`src/rtl/fetch_unit_pkg.sv`:
```
// Shared types and constants for the instruction-fetch stage.
package fetch_unit_pkg;

  localparam int FETCH_STATE_LENGTH = 2;

  typedef enum logic [FETCH_STATE_LENGTH-1:0] {
    S_IDLE  = 2'd0,
    S_FETCH = 2'd1,
    S_HOLD  = 2'd2
  } fetch_state_e;

  localparam logic [31:0] RESET_PC_DEF  = 32'h0000_3000;
  localparam logic [31:0] NOP_INSTR_DEF = 32'h0000_0000;

  function automatic logic [31:0] word_align(input logic [31:0] a);
    return {a[31:2], 2'b00};
  endfunction

endpackage

```
`src/rtl/fetch_unit_if.sv`:
```
// Instruction-memory request/acknowledge bus between fetch and imem.
interface fetch_unit_if;
  logic        req;
  logic [31:0] addr;
  logic        ack;
  logic [31:0] rdata;

  modport master (output req, addr, input  ack, rdata);
  modport slave  (input  req, addr, output ack, rdata);
endinterface

```
`src/rtl/fetch_unit_if_id_reg.sv`:
```
// IF/ID pipeline register: load, hold (no load) and flush-to-bubble.
module if_id_reg #(
  parameter logic [31:0] NOP_INSTR = fetch_unit_pkg::NOP_INSTR_DEF
) (
  input  logic        clk,
  input  logic        rst,
  input  logic        i_load,
  input  logic        i_flush,
  input  logic [31:0] i_instr,
  input  logic [31:0] i_pc,
  input  logic        i_valid,
  output logic [31:0] o_instr,
  output logic [31:0] o_pc,
  output logic        o_valid
);

  logic [31:0] r_instr;
  logic [31:0] r_pc;
  logic        r_valid;

  // Flush wins over load; the caller gates flush with stall.
  always_ff @(posedge clk or negedge rst) begin
    if (!rst) begin
      r_instr <= NOP_INSTR;
      r_pc    <= 32'h0;
      r_valid <= 1'b0;
    end else if (i_flush) begin
      r_instr <= NOP_INSTR;
      r_pc    <= 32'h0;
      r_valid <= 1'b0;
    end else if (i_load) begin
      r_instr <= i_instr;
      r_pc    <= i_pc;
      r_valid <= i_valid;
    end
  end

  assign o_instr = r_instr;
  assign o_pc    = r_pc;
  assign o_valid = r_valid;

endmodule

```
`src/rtl/fetch_unit.sv`:
```
// Fetch stage: fetch PC, imem handshake FSM, stall hold buffer, IF/ID register.
module fetch_unit
  import fetch_unit_pkg::*;
#(
  parameter logic [31:0] RESET_PC  = RESET_PC_DEF,
  parameter logic [31:0] NOP_INSTR = NOP_INSTR_DEF
) (
  input  logic                clk,
  input  logic                rst,
  input  logic [31:0]         npc,
  input  logic                stallD,
  input  logic                flushD,
  fetch_unit_if.master        imem,
  output logic [31:0]         pcF,
  output logic [31:0]         instrD,
  output logic [31:0]         pcD,
  output logic                validD
);

  fetch_state_e r_state, w_state_n;
  logic [31:0]  r_pcF;
  logic [31:0]  r_buf_instr;
  logic [31:0]  r_buf_pc;

  logic        w_req;
  logic        w_pc_adv;
  logic        w_buf_cap;
  logic        w_d_load;
  logic        w_d_flush;
  logic [31:0] w_d_instr;
  logic [31:0] w_d_pc;
  logic        w_d_valid;

  always_ff @(posedge clk or negedge rst) begin
    if (!rst) r_state <= S_IDLE;
    else      r_state <= w_state_n;
  end

  always_comb begin
    w_state_n = r_state;
    w_req     = 1'b0;
    w_pc_adv  = 1'b0;
    w_buf_cap = 1'b0;
    w_d_load  = 1'b0;
    w_d_instr = NOP_INSTR;
    w_d_pc    = 32'h0;
    w_d_valid = 1'b0;
    w_d_flush = flushD & ~stallD;
    unique case (r_state)
      S_IDLE: w_state_n = S_FETCH;
      S_FETCH: begin
        w_req = 1'b1;
        if (imem.ack) begin
          if (stallD) begin
            // Decode can't take the word yet; park it so the request can retire.
            w_buf_cap = 1'b1;
            w_state_n = S_HOLD;
          end else begin
            w_d_load  = 1'b1;
            w_d_instr = imem.rdata;
            w_d_pc    = r_pcF;
            w_d_valid = 1'b1;
            w_pc_adv  = 1'b1;
          end
        end else if (!stallD) begin
          w_d_load = 1'b1;
        end
      end
      S_HOLD: begin
        if (!stallD) begin
          w_d_load  = 1'b1;
          w_d_instr = r_buf_instr;
          w_d_pc    = r_buf_pc;
          w_d_valid = 1'b1;
          w_pc_adv  = 1'b1;
          w_state_n = S_FETCH;
        end
      end
      default: w_state_n = S_IDLE;
    endcase
  end

  // pcF advances even when the accepted word is flushed.
  always_ff @(posedge clk or negedge rst) begin
    if (!rst)          r_pcF <= RESET_PC;
    else if (w_pc_adv) r_pcF <= word_align(npc);
  end

  always_ff @(posedge clk or negedge rst) begin
    if (!rst) begin
      r_buf_instr <= 32'h0;
      r_buf_pc    <= 32'h0;
    end else if (w_buf_cap) begin
      r_buf_instr <= imem.rdata;
      r_buf_pc    <= r_pcF;
    end
  end

  if_id_reg #(.NOP_INSTR(NOP_INSTR)) u_if_id (
    .clk     (clk),
    .rst     (rst),
    .i_load  (w_d_load),
    .i_flush (w_d_flush),
    .i_instr (w_d_instr),
    .i_pc    (w_d_pc),
    .i_valid (w_d_valid),
    .o_instr (instrD),
    .o_pc    (pcD),
    .o_valid (validD)
  );

  assign imem.req  = w_req;
  assign imem.addr = word_align(r_pcF);
  assign pcF       = r_pcF;

endmodule
```
`src/flat_wrapper.sv`:
```
// flat-port wrapper written by rule: the top's interface ports become plain ports
module fetch_unit_flat import fetch_unit_pkg::*;
#(
  parameter logic [31:0] RESET_PC  = RESET_PC_DEF,
  parameter logic [31:0] NOP_INSTR = NOP_INSTR_DEF
)
  (clk, rst, npc, stallD, flushD, pcF, instrD, pcD, validD, imem_req, imem_addr, imem_ack, imem_rdata);
  fetch_unit_if imem_i ();
  input  logic clk;
  input  logic rst;
  input  logic [31:0] npc;
  input  logic stallD;
  input  logic flushD;
  output logic [31:0] pcF;
  output logic [31:0] instrD;
  output logic [31:0] pcD;
  output logic validD;
  output wire logic [$bits(imem_i.req)-1:0] imem_req;
  output wire logic [$bits(imem_i.addr)-1:0] imem_addr;
  input wire logic [$bits(imem_i.ack)-1:0] imem_ack;
  input wire logic [$bits(imem_i.rdata)-1:0] imem_rdata;
  assign imem_req = imem_i.req;
  assign imem_addr = imem_i.addr;
  assign imem_i.ack = imem_ack;
  assign imem_i.rdata = imem_rdata;
  fetch_unit #(.RESET_PC(RESET_PC), .NOP_INSTR(NOP_INSTR)) u_core (.clk(clk), .rst(rst), .npc(npc), .stallD(stallD), .flushD(flushD), .imem(imem_i), .pcF(pcF), .instrD(instrD), .pcD(pcD), .validD(validD));
endmodule
```
`config.mk`:
```
export PLATFORM = ihp-sg13g2
export DESIGN_NAME = fetch_unit_flat
export DESIGN_NICKNAME = d
export VERILOG_FILES = /design/src/rtl/fetch_unit_pkg.sv /design/src/rtl/fetch_unit_if.sv /design/src/rtl/fetch_unit_if_id_reg.sv /design/src/rtl/fetch_unit.sv /design/src/flat_wrapper.sv
export SDC_FILE = /design/constraint.sdc
export NUM_CORES = 1
export LEC_CHECK = 0
export ABC_CLOCK_PERIOD_IN_PS = 1200
export BUFFER_PORTS_ARGS = -buffer_cell sg13g2_buf_2
export CAP_MARGIN = 20
export CORE_MARGIN = 22
export CORE_UTILIZATION = 51
export DETAILED_ROUTE_END_ITERATION = 12
export GPL_ROUTABILITY_DRIVEN = 0
export PLACE_DENSITY = 0.79
export SLEW_MARGIN = 20
export SYNTH_ARGS = -nofsm -noshare
export SYNTH_HDL_FRONTEND = slang
export SYNTH_HIERARCHICAL = 1
export SYNTH_SLANG_ARGS = --single-unit
```
`constraint.sdc`:
```
create_clock -name clk -period 1.2 [get_ports clk]
set_input_delay 0.18 -clock clk [delete_from_list [all_inputs] [get_ports clk]]
set_output_delay 0.18 -clock clk [all_outputs]
set_load 0.005 [all_outputs]
```
==> results of run 1 <==
==> Yosys cell counts, types with 11 or more instances <==
master	count	area (um2)
sg13g2_buf_1	52	377
sg13g2_nand4_1	27	294
sg13g2_buf_16	11	499
sg13g2_a22oi_1	88	955
sg13g2_and2_1	28	254
sg13g2_nand2_1	69	501
sg13g2_nand2b_1	68	617
sg13g2_nor2b_1	62	562
sg13g2_dfrbpq_1	159	7790
sg13g2_buf_2	44	399
sg13g2_a21o_1	27	343
sg13g2_a21oi_1	62	562
sg13g2_a221oi_1	28	406
sg13g2_mux2_1	65	1180
sg13g2_nor2_1	62	450
sg13g2_a21oi_2	35	508
==> metrics by stage <==
stage                     worst slack, ns  area [um2]  hold slack [ns]  instances
after global placement             0.0184       18100            0.289       1185
after floorplan                    0.0600       16200            0.277        923
final                              0.0397       20400           0.0227       1283
after global routing             -0.00861       20400          0.00152       1283
after detailed placement          -0.0357       18100            0.290       1187
after CTS                        0.000120       20300         0.000929       1279
==> path summary, 6_finish.rpt <==
path	slack, ns	end	startpoint	cells after the start
setup / recovery	0.04	u_core/pcF[26]	u_core/r_state[0]	5
hold / removal	0.02	u_core/pcF[21]	npc[21]	3
setup reg to reg	0.04	u_core/pcF[26]	u_core/r_state[0]	5
hold reg to reg	0.30	u_core/u_if_id/o_pc[14]	u_core/u_if_id/o_pc[14]	2
max in group asynchronous	0.71	u_core/u_if_id/o_instr[27]	rst	4
min in group asynchronous	0.12	u_core/pcF[26]	rst	2
==> final cells by class <==
type | instances | area [um2] | share of cell area (%)
Sequential cell | 159 | 7790 | 38.2
Multi-Input combinational cell | 626 | 6700 | 32.8
Timing Repair Buffer | 433 | 4320 | 21.2
Clock buffer | 49 | 1500 | 7.37
Inverter | 9 | 49.0 | 0.240
Tie cell | 6 | 43.5 | 0.213
Clock inverter | 1 | 5.44 | 0.0267
==> cells in the final DEF (no fill, tap or decap), types with 2 or more instances in the layout <==
cell	netlist	final
sg13g2_buf_2	44	240
sg13g2_a21o_1	27	27
sg13g2_nand2_1	69	68
sg13g2_dfrbpq_1	159	158
sg13g2_a21oi_2	35	36
sg13g2_tielo	1	6
sg13g2_and2_1	28	28
sg13g2_nor2b_1	62	61
sg13g2_nand3b_1	2	2
sg13g2_mux2_1	65	65
sg13g2_a21oi_1	62	61
sg13g2_a221oi_1	28	28
sg13g2_nor2_1	62	62
sg13g2_a22oi_1	88	88
sg13g2_buf_16	11	16
sg13g2_buf_8	10	49
sg13g2_nand2b_1	68	68
sg13g2_dlygate4sd3_1	0	46
sg13g2_buf_4	6	9
sg13g2_nand4_1	27	27
sg13g2_buf_1	52	122
sg13g2_inv_1	9	10
==> repair_timing <==
action,CTS,global route
endpoints found under the setup margin,3,70
hold buffers,42,4
endpoints found under the hold margin,42,4
gates resized for setup,2,13
==> report_power, final <==
part           internal, W  total [W]  switching, W
Sequential         0.00870    0.00938      0.000674
Clock              0.00395    0.00570       0.00175
Combinational      0.00177    0.00308       0.00132
==> layer usage <==
layer / GRT usage, % / up-vias / routed length [um]
Metal5: 0 / - / 0
Metal3: 14.4 / 219 / 15100
Metal1: - / 4054 / -
Metal2: 25.4 / 3549 / 19800
Metal4: 0.0819 / 0 / 1310
==> state kept, by name, summed over array words and instances, names as in the netlist <==
name,cells
u_core/u_if_id/o_pc,32
u_core/r_buf_instr,32
u_core/pcF,30
u_core/u_if_id/o_valid,1
u_core/r_state,2
u_core/r_buf_pc,30
u_core/u_if_id/o_instr,32
==> kinds of logic (layout without fill, tap and decap cells) <==
family,after synthesis,in the layout
AOI/OAI and AO/OA,241,241
muxes,65,65
buffers and inverters,132,492
other,1,6
and+or+nand+nor,320,320
DFF,159,159
==> worst min-delay path, delay by kind of cell <==
family / cells / cell delay (ns)
and+or+nand+nor: 1 / 0.04
AOI/OAI and AO/OA: 1 / 0.06
buffers and inverters: 1 / 0.06
==> run summary, run 1 <==
The run finished, with violations left. The checks that failed: max-fanout violations. The upper clock frequency limit came out at 0.862 GHz. The synthesized area divided by synthesized cell count came out at 17.6 um2. The antenna cell count is 0. The tightest min-delay check is of the in2reg type. The number of antenna violations at the first check in global routing came out at 0.

The fraction of synthesized area in multiplexers is 7.31%. The cell with the most instances on the worst path is sg13g2_buf_1. The largest net degree at the start of global routing came out at 17.

The required arrival time at the worst endpoint came out at 1.43 ns. The worst-path maximum fanout came out at 8. The CTS buffer count is 49. The count of buffer and inverter cells on the critical path is 3.

The worst-case headroom to the max-slew limit is 91.5%. The floorplan step set the die height to 222 um. The via count of the first global-routing pass was 7990. The routed design has 36200 um of wire. After Yosys synthesis, XOR and XNOR cells account for 0% of the synthesized area.

The initial core utilization is 52.2%. The number of max-capacitance violations reported came out at 0. The floorplan row count is 46. The fraction of the mapped netlist area in simple logic gates came out at 16.9%.

For this block, the initial DRC count from the detailed router was 386. Dividing the detail-routed wire length by the instance count gives 28.2 um. The slew of the pin with the lowest slew margin came out at 0.212 ns.

The setup fix buffers added after clock tree synthesis came out at 0. Across every metal layer, demand over resource in global routing totals 9.67%. The growth of design area from synthesis to finish came out at 26.6%. For this design the ratio of total power to cell area is 889 nW/um2. The worst clock skew on the final layout is 0.00506 ns. TritonCTS built the clock tree. The overall die width came out at 222 um. The iteration count of the initial detailed-routing pass came out at 5. STA classifies the critical path startpoint as a flop. The wire length of the first global-routing pass came out at 55000 um.

The TritonCTS sink count is 159. The final-report hold violation count came out at 0. The clock network latency to the later pin of the worst-skew pair is 0.37 ns. The worst setup path is captured at a flop. The static leakage power is 818 nW. The number of remaining DRC errors came out at 0.

The maximum vdd drop is 7.72 mV. The net total in the final layout came out at 1353. The main combinational cell family by area after synthesis is compound AO/OA/AOI/OAI gates. The slowest stage of the critical path is the sg13g2_dfrbpq_1 cell.

The max-slew violation count came to 0. The fraction of the core area covered by cells at the end of the flow came out at 66.1%. The number of warnings issued by yosys is 5. The minimum period implied by the final worst setup slack came out at 1.16 ns. The number of max-fanout violations in the final report is 1.

The family with the most delay on the worst path is buffers and inverters. The aggregate negative setup slack is 0 ns. The gate count of the mapped netlist came out at 918.

Clock-pin slew was measured on the worst setup and hold paths at 0.03 ns. The most used flip-flop cell after synthesis is sg13g2_dfrbpq_1. The ratio of cells with drive above 1 in the final layout is 27.6%. The detail-routed via count per cell came out at 6.10. Total power for the finished layout comes to 0.0182 W. The critical path goes through buf_1 > buf_1 > buf_1 > nand4_1 > a22oi_1. The placeable core area came out at 30900 um2.

For this design the top-level I/O count stands at 199. The aggregate global routing overflow came out at 0. The die covers 49200 um2. The root buffer cell is sg13g2_buf_8. The detail route stage leaves a number of antenna-violating nets equal to 0. The number of H-tree levels came out at 5.

The data arrival time at the worst-slack endpoint came out at 1.39 ns. The final setup violation count is 0. The via count of the routed design came out at 7822. Synthesis instantiated 24 different standard cells from the library. The number of filler cells placed in the layout is 1490. By startpoint and endpoint, the worst setup path is classified as reg2reg. During placement, the flow inserted port buffers numbering 192. The register bit count reported by yosys came out at 159. The tap cell count is 0. In this run the deepest clock path goes through 3 buffers. The sequential element share of the synthesized area came out at 48.3%. The compound-gate portion of the synthesized area came out at 17.3%. The wire-length estimate of the detail-placed layout is 27100 um. The largest incremental delay on the critical path is 0.26 ns. The mapped netlist covers 16100 um2.

The final critical path takes up 96.7% of the cycle.
Power figures use the tool's default switching activity.
==> run 2: changes to the inputs <==
- ABC_AREA: default -> 1
- CORE_UTILIZATION: 51 -> 49
- PLACE_DENSITY: 0.79 -> 0.78
- REMOVE_ABC_BUFFERS: default -> 1
==> run 2 against run 1 <==
Clock-buffer cell count stayed put. Largest cell class unchanged. Worst hold slack worse by 0.0028 ns. Final area is 12% lower. Total power is 8.0% higher. Synthesized cell count is 5.4% lower. Setup slack better by 0.013 ns. Routed wire length is 18% lower. Critical path depth is 4 higher. The run still ends with max-fanout violations unresolved. Combinational power is 19% higher. Sequential power is 9.8% higher. Global-route usage is 0.96 points lower.
==> run summary, run 2 <==
The flow ran to the end, but the final reports show violations. The checks that failed: max-fanout violations. The placeable core area is 27900 um2 (-9.8%). The CTS clock-pin slew for the worst setup and hold paths is 0.03 ns (about the same). The placed cell area is 15700 um2 (-13%). The path class of the tightest hold or removal check is in2reg. The die height is 212 um (-4.5%). The fraction of synthesized area in multiplexers is 0% (-7.3 points). The power consumption is 0.0196 W (+8.0%). The worst-path maximum fanout is 8 (unchanged).

The ratio of cells with drive above 1 in the final layout came out at 26.2% (-1.4 points). The number of max-fanout violations in the final report came out at 1 (unchanged). The max-slew violation count came out at 0 (unchanged). The register bit count reported by yosys came out at 159 (unchanged).

The XOR/XNOR share of the synthesized area is 0% (unchanged). The initial core utilization came out at 49.5% (-2.7 points). The number of buffers added on ports is 192 (unchanged). The iteration count of the initial detailed-routing pass is 4 (-1). The number of remaining DRC errors came out at 0 (unchanged). The required arrival time at the worst endpoint came out at 1.45 ns (+0.02 ns). The area growth from synthesis to layout is 30.7%. The aggregate global routing overflow came out at 0 (unchanged). The design area came out at 18000 um2 (-12%). The TritonCTS sink count is 159 (unchanged). The gate count of the mapped netlist came out at 868 (-5.4%). Setup repair after global routing could not meet its margin everywhere. The top cell types in the final layout, fill and taps aside, are sg13g2_nand2_1, sg13g2_buf_2, sg13g2_dfrbpq_1. The number of max-capacitance violations reported came out at 0 (unchanged). The number of H-tree levels was 5 (unchanged).

The floorplan row count came out at 44 (-4.3%). The antenna cell count came out at 0 (unchanged). The via count of the first global-routing pass came out at 6610 (-17%). The residual antenna-violating net count after detailed routing is 0 (unchanged). TritonCTS built the clock tree.

The total routing resource utilization after global routing was 8.71% (-0.96 points). The CTS buffer count came out at 49 (unchanged). The slew of the pin with the lowest slew margin was 0.235 ns (+0.0223 ns). The post-route Metal2 wirelength is 16600 um (-16%). The net total in the final layout came to 1274 (-5.8%). The upper clock frequency limit came out at 0.872 GHz (+1.2%).

The worst clock skew on the final layout was 0.00365 ns (-0.00141 ns). The sequential element share of the synthesized area is 56.5% (+8.2 points). The total detailed-routing wirelength came out at 29800 um (-18%). The static leakage power came out at 757 nW (-7.5%). The final setup violation count came out at 0 (unchanged). The cell area after synthesis came out at 13800 um2 (-14%). The minimum period implied by the final worst setup slack is 1.15 ns (-0.0134 ns). The kind of end point of the critical path is a flop. The clock network latency to the later pin of the worst-skew pair was 0.37 ns (about the same). The worst-case headroom to the max-slew limit is 90.6% (-0.89 points). Yosys instantiated no cell more often than sg13g2_nand2_1. The proportion of netlist area held by the largest area contributor was 56.5% (+8.2 points). The overall die width is 212 um (-4.5%). The maximum clock path buffer count came out at 3 (unchanged).

The fraction of the mapped netlist area in simple logic gates was 23.5% (+6.6 points). The data arrival time at the worst-slack endpoint came out at 1.39 ns (about the same). STA classifies the critical path startpoint as a flop.

The tap cell count was 0 (unchanged). The wire length on Metal3 came out at 12500 um (-17%). The I/O pin count was 199 (unchanged). The number of distinct library cells after synthesis was 18 (-25%). The sum of net half-perimeters after detailed placement is 22300 um (-18%). The DRC violation total after the first TritonRoute iteration is 314 (-19%).

The number of antenna violations at the first check in global routing is 0 (unchanged). For this run, the leading register cell type out of synthesis is sg13g2_dfrbpq_1. The largest net degree at the start of global routing is 17 (unchanged).

The Metal4 wirelength from detailed routing is 755 um (-42%). The synthesized area divided by synthesized cell count was 15.9 um2 (-9.6%). The root buffer cell is sg13g2_buf_8.

The detail-routed via count per cell came out at 5.46 (-10%). The maximum vdd drop is 14.5 mV (+88%). By area, the combinational part of the netlist is dominated by simple AND/OR/NAND/NOR gates. The routed wirelength normalized by instance count is 24.8 um (-12%).

The die footprint is 44900 um2 (-8.9%). The path type of the worst setup path is reg2reg. The largest area contributor in the netlist is sg13g2_dfrbpq_1. The library cell used most frequently in the layout, excluding fill and tap cells, is sg13g2_nand2_1. By area the synthesized netlist is led by sg13g2_dfrbpq_1, sg13g2_nand2_1, sg13g2_o21ai_1.

The wire length of the first global-routing pass came to 45000 um (-18%). The final cycle utilization of the critical path came out at 95.6% (-1.1 points). The commonest cells after synthesis are sg13g2_nand2_1, sg13g2_dfrbpq_1, sg13g2_o21ai_1.

The cell area power density came out at 1090 nW/um2 (+22%). The number of warnings issued by yosys came out at 5 (unchanged). The via count of the routed design is 6579 (-16%).

The final-report hold violation count came to 0 (unchanged). The compound-gate portion of the synthesized area is 8.38% (-8.9 points).
run 2: worst max-delay path: stages, from the launching register on:
cell and delay, ns:
sg13g2_dfrbpq_2 0.20, sg13g2_inv_1 0.05, sg13g2_nor2_2 0.05, sg13g2_a21o_1 0.15
sg13g2_nor2_2 0.11, sg13g2_buf_2 0.13, sg13g2_buf_8 0.08, sg13g2_buf_2 0.12
sg13g2_nand2_1 0.09, sg13g2_nand2_1 0.05
run 2: final timing paths:
kind | end | startpoint | cells past startpoint | slack (ns)
max in group asynchronous | u_core/pcF[18] | rst | 3 | 0.69
max reg2reg | u_core/u_if_id/o_instr[30] | u_core/r_state[0] | 9 | 0.05
max | u_core/u_if_id/o_instr[30] | u_core/r_state[0] | 9 | 0.05
min reg2reg | u_core/u_if_id/o_instr[25] | u_core/u_if_id/o_instr[25] | 2 | 0.28
min | u_core/r_buf_instr[17] | imem_rdata[17] | 3 | 0.02
min in group asynchronous | u_core/r_buf_pc[19] | rst | 2 | 0.18
run 2: stage by stage:
stage          cells  utilization, %  hold slack [ns]  setup TNS [ns]  setup WS, ns
5_1_grt         1204            64.7          0.00144         -0.0598       -0.0214
3_3_place_gp    1102            56.2            0.275          -0.395       -0.0399
3_5_place_dp    1104            56.3            0.278           -1.05       -0.0543
4_1_cts         1199            64.3         0.000674               0       0.00332
6_report        1204            64.7           0.0199               0        0.0531
2_1_floorplan    780               -            0.268         -290.45         -2.03
run 2: repair_timing:
action                                  4_1_cts  5_1_grt
setup buffers                                 1        2
endpoints found under the setup margin       75       84
hold buffers                                 44        3
pin swaps                                     1        6
gates resized for setup                       4       12
hold endpoints to repair                     44        3
run 2: kinds of logic after synthesis:
family / count (synthesis)
buffers and inverters: 163
other: 1
flip-flops: 159
AO/OA/AOI/OAI: 127
AND/OR/NAND/NOR: 418
run 2: routing by layer:
layer   part of all wire, %  global-route usage, %  up-vias
Metal1                    -                      -     3525
Metal2                   56                   22.9     2929
Metal3                   42                   13.1      125
Metal4                  2.5                      0        0
Metal5                    0                      0        -
run 2: power breakdown:
part	switching [W]	internal (W)	total, W
Combinational	0.00197	0.00171	0.00367
Sequential	0.000703	0.00956	0.0103
Clock	0.00173	0.00395	0.00568
Total	0.00440	0.0152	0.0196
run 2: final cells by class:
cell class                      count  area (um2)
Multi-Input combinational cell    545        4390
Inverter                           70         386
Fill cell                        1386        9830
Timing Repair Buffer              374        3910
Sequential cell                   159        7790
Clock buffer                       49        1500
Clock inverter                      1        5.44
Tie cell                            6        43.5
==> run 3: changes to the inputs <==
- ABC_CLOCK_PERIOD_IN_PS: 1200 -> 1400
- CORE_UTILIZATION: 49 -> 58
- PLACE_DENSITY: 0.78 -> 0.87
- clock period: 1.2 -> 1.4 ns (I/O delays scaled with it)
==> run 3 against run 2 <==
The run still ends with max-fanout violations unresolved. Die area shrank 12%. Clock skew rose by 0.0031 ns. Combinational power is 18% lower. Routed wire length hardly changed. Critical path type unchanged. Largest power group unchanged.
==> run summary, run 3 (synthesis results as in run 2) <==
The initial core utilization came out at 59.2% (+9.7 points). The cell area power density is 957 nW/um2 (-12%). On the critical path, the stage with the largest delay is an instance of sg13g2_dfrbpq_1.

The number of max-capacitance violations reported is 0 (unchanged). The data arrival time at the worst-slack endpoint was 1.55 ns (+0.16 ns). The routed wirelength normalized by instance count came out at 25.3 um (+1.9%). The total routing resource utilization after global routing is 10.2% (+1.5 points). The growth of design area from synthesis to finish is 26.3%. The clock network latency to the later pin of the worst-skew pair is 0.37 ns (about the same).

The worst-path maximum fanout came out at 7 (-1). Leaving out fill and tap cells, the most frequent cell in the layout is sg13g2_nand2_1. The cell with the most instances on the worst path is sg13g2_nand2_1.

The wire length of the first global-routing pass is 45700 um (+1.6%). The worst-case headroom to the max-slew limit is 90.0% (-0.68 points). The number of filler cells placed in the layout was 971 (-30%). The kind of end point of the critical path is a flop. The CTS clock-pin slew for the worst setup and hold paths came to 0.03 ns (about the same). The upper clock frequency limit came out at 0.769 GHz (-12%). The I/O pin count came to 199 (unchanged).

The die height is 198 um (-6.4%). The number of max-fanout violations in the final report is 1 (unchanged). The largest incremental delay on the critical path came out at 0.21 ns (about the same).

The final cycle utilization of the critical path is 92.9% (-2.6 points). The post-CTS resize count came out at 0 (-4). The placed cell area is 15500 um2 (-1.4%). The antenna cell count came to 0 (unchanged). The number of remaining DRC errors came out at 0 (unchanged).

The maximum clock path buffer count is 3 (unchanged). The largest net degree at the start of global routing came out at 17 (unchanged). The number of antenna violations at the first check in global routing came out at 0 (unchanged). The CTS buffer count came out at 49 (unchanged). The sum of net half-perimeters after detailed placement is 22300 um (+0.12%). The worst hold slack across all endpoints came out at 0.0388 ns (+0.0189 ns). The die footprint is 39300 um2 (-12%). The maximum vdd drop came out at 14.2 mV (-2.2%). The slew of the pin with the lowest slew margin is 0.252 ns (+0.0169 ns). The via count of the first global-routing pass came out at 6652 (+0.64%). The flow ran to the end, but the final reports show violations. The max-slew violation count was 0 (unchanged).

The final setup violation count came out at 0 (unchanged). In the layout the commonest cells are sg13g2_nand2_1, sg13g2_buf_2, sg13g2_dfrbpq_1. The path type of the worst setup path is reg2reg. The TritonCTS clock tree is done.

The TritonCTS sink count came out at 159 (unchanged). The placeable core area was 23300 um2 (-16%). The launching element type of the critical path is a flop. The iteration count of the initial detailed-routing pass came out at 4 (unchanged). The DRC violation total after the first TritonRoute iteration came to 413 (+32%). The type of the worst min-delay path is in2reg. The ratio of cells with drive above 1 in the final layout came out at 23.6% (-2.6 points). The overall die width came to 198 um (-6.4%).

The design area came out at 17400 um2 (-3.4%). The net total in the final layout came out at 1250 (-1.9%). The count of buffer and inverter cells on the critical path was 4 (unchanged).

The number of H-tree levels came out at 5 (unchanged). The aggregate global routing overflow is 0 (unchanged). The detail-routed via count per cell is 5.75 (+5.2%). The required arrival time at the worst endpoint is 1.65 ns (+0.20 ns).

The floorplan row count came out at 40 (-9.1%). Among cell families on the critical path, the largest total delay comes from simple AND/OR/NAND/NOR gates. The checks that failed: max-fanout violations. Setup repair after global routing left no endpoint under its margin. The static leakage power is 515 nW (-32%). The total detailed-routing wirelength is 29800 um (about the same). The tree is rooted in a sg13g2_buf_8. The minimum period implied by the final worst setup slack is 1.30 ns (+0.154 ns). The signal on the critical path passes through inv_1 > nor2_2 > nand3_1 > buf_4 > buf_2 > nand2_2 > buf_1 > nand2_1 > nand2_1. The via count of the routed design came to 6784 (+3.1%).

The number of buffers added on ports was 192 (unchanged). The residual antenna-violating net count after detailed routing is 0 (unchanged). The final-report hold violation count is 0 (unchanged).

The worst clock skew on the final layout came to 0.00674 ns (+0.00308 ns). The tap cell count is 0 (unchanged). The aggregate negative setup slack is 0 ns (unchanged).
-- run 3: area by class of cell --
class,instances,area [um2],share of cell area (%)
timing repair buffer,350,3310,19.0
tie,6,43.5,0.250
sequential,159,7790,44.7
multi-input combinational,545,4390,25.2
inverter,70,383,2.20
clock buffer,49,1500,8.63
clock inverter,1,5.44,0.0312
-- run 3: stage by stage --
stage               total power (W)  cells  setup WS [ns]  util, %
floorplan                    0.0101    780          -1.83        -
global placement             0.0116   1102          0.137     66.4
detailed placement           0.0117   1102         0.0836     66.4
CTS                          0.0167   1179         0.0888     74.7
global route                 0.0174   1180         0.0189     74.8
finish                       0.0167   1180         0.0990     74.8
-- run 3: power breakdown --
group | internal, W | switching [W]
clock network | 0.00339 | 0.00147
registers | 0.00819 | 0.000612
logic | 0.00131 | 0.00169
total | 0.0129 | 0.00378
-- run 3: path summary, 6_finish.rpt --
check | slack, ns | startpoint | to | depth (start not counted)
worst max register to register | 0.1 | u_core/r_state[0] | u_core/pcF[10] | 9
max in group asynchronous | 0.78 | rst | u_core/u_if_id/o_instr[24] | 3
worst min-delay path | 0.04 | imem_rdata[16] | u_core/r_buf_instr[16] | 3
min in group asynchronous | 0.19 | rst | u_core/r_buf_instr[21] | 2
worst min register to register | 0.28 | u_core/u_if_id/o_instr[3] | u_core/u_if_id/o_instr[3] | 2
worst max-delay path | 0.1 | u_core/r_state[0] | u_core/pcF[10] | 9
-- run 3: worst min-delay path, delay by kind of cell --
family                 cells  cell delay [ns]
buffers and inverters      2             0.10
AOI/OAI and AO/OA          1             0.06
-- run 3: metal layers --
metal,track usage [%],up-vias,wire length [um]
Metal1,-,3480,-
Metal2,26.6,3100,15900
Metal3,15.4,204,12700
Metal4,0.136,0,1200
Metal5,0,-,0
-- run 3: repair_timing --
item	in CTS	in global routing
setup endpoints to repair	0	25
hold buffers	27	0
endpoints found under the hold margin	27	0
setup buffers	0	1
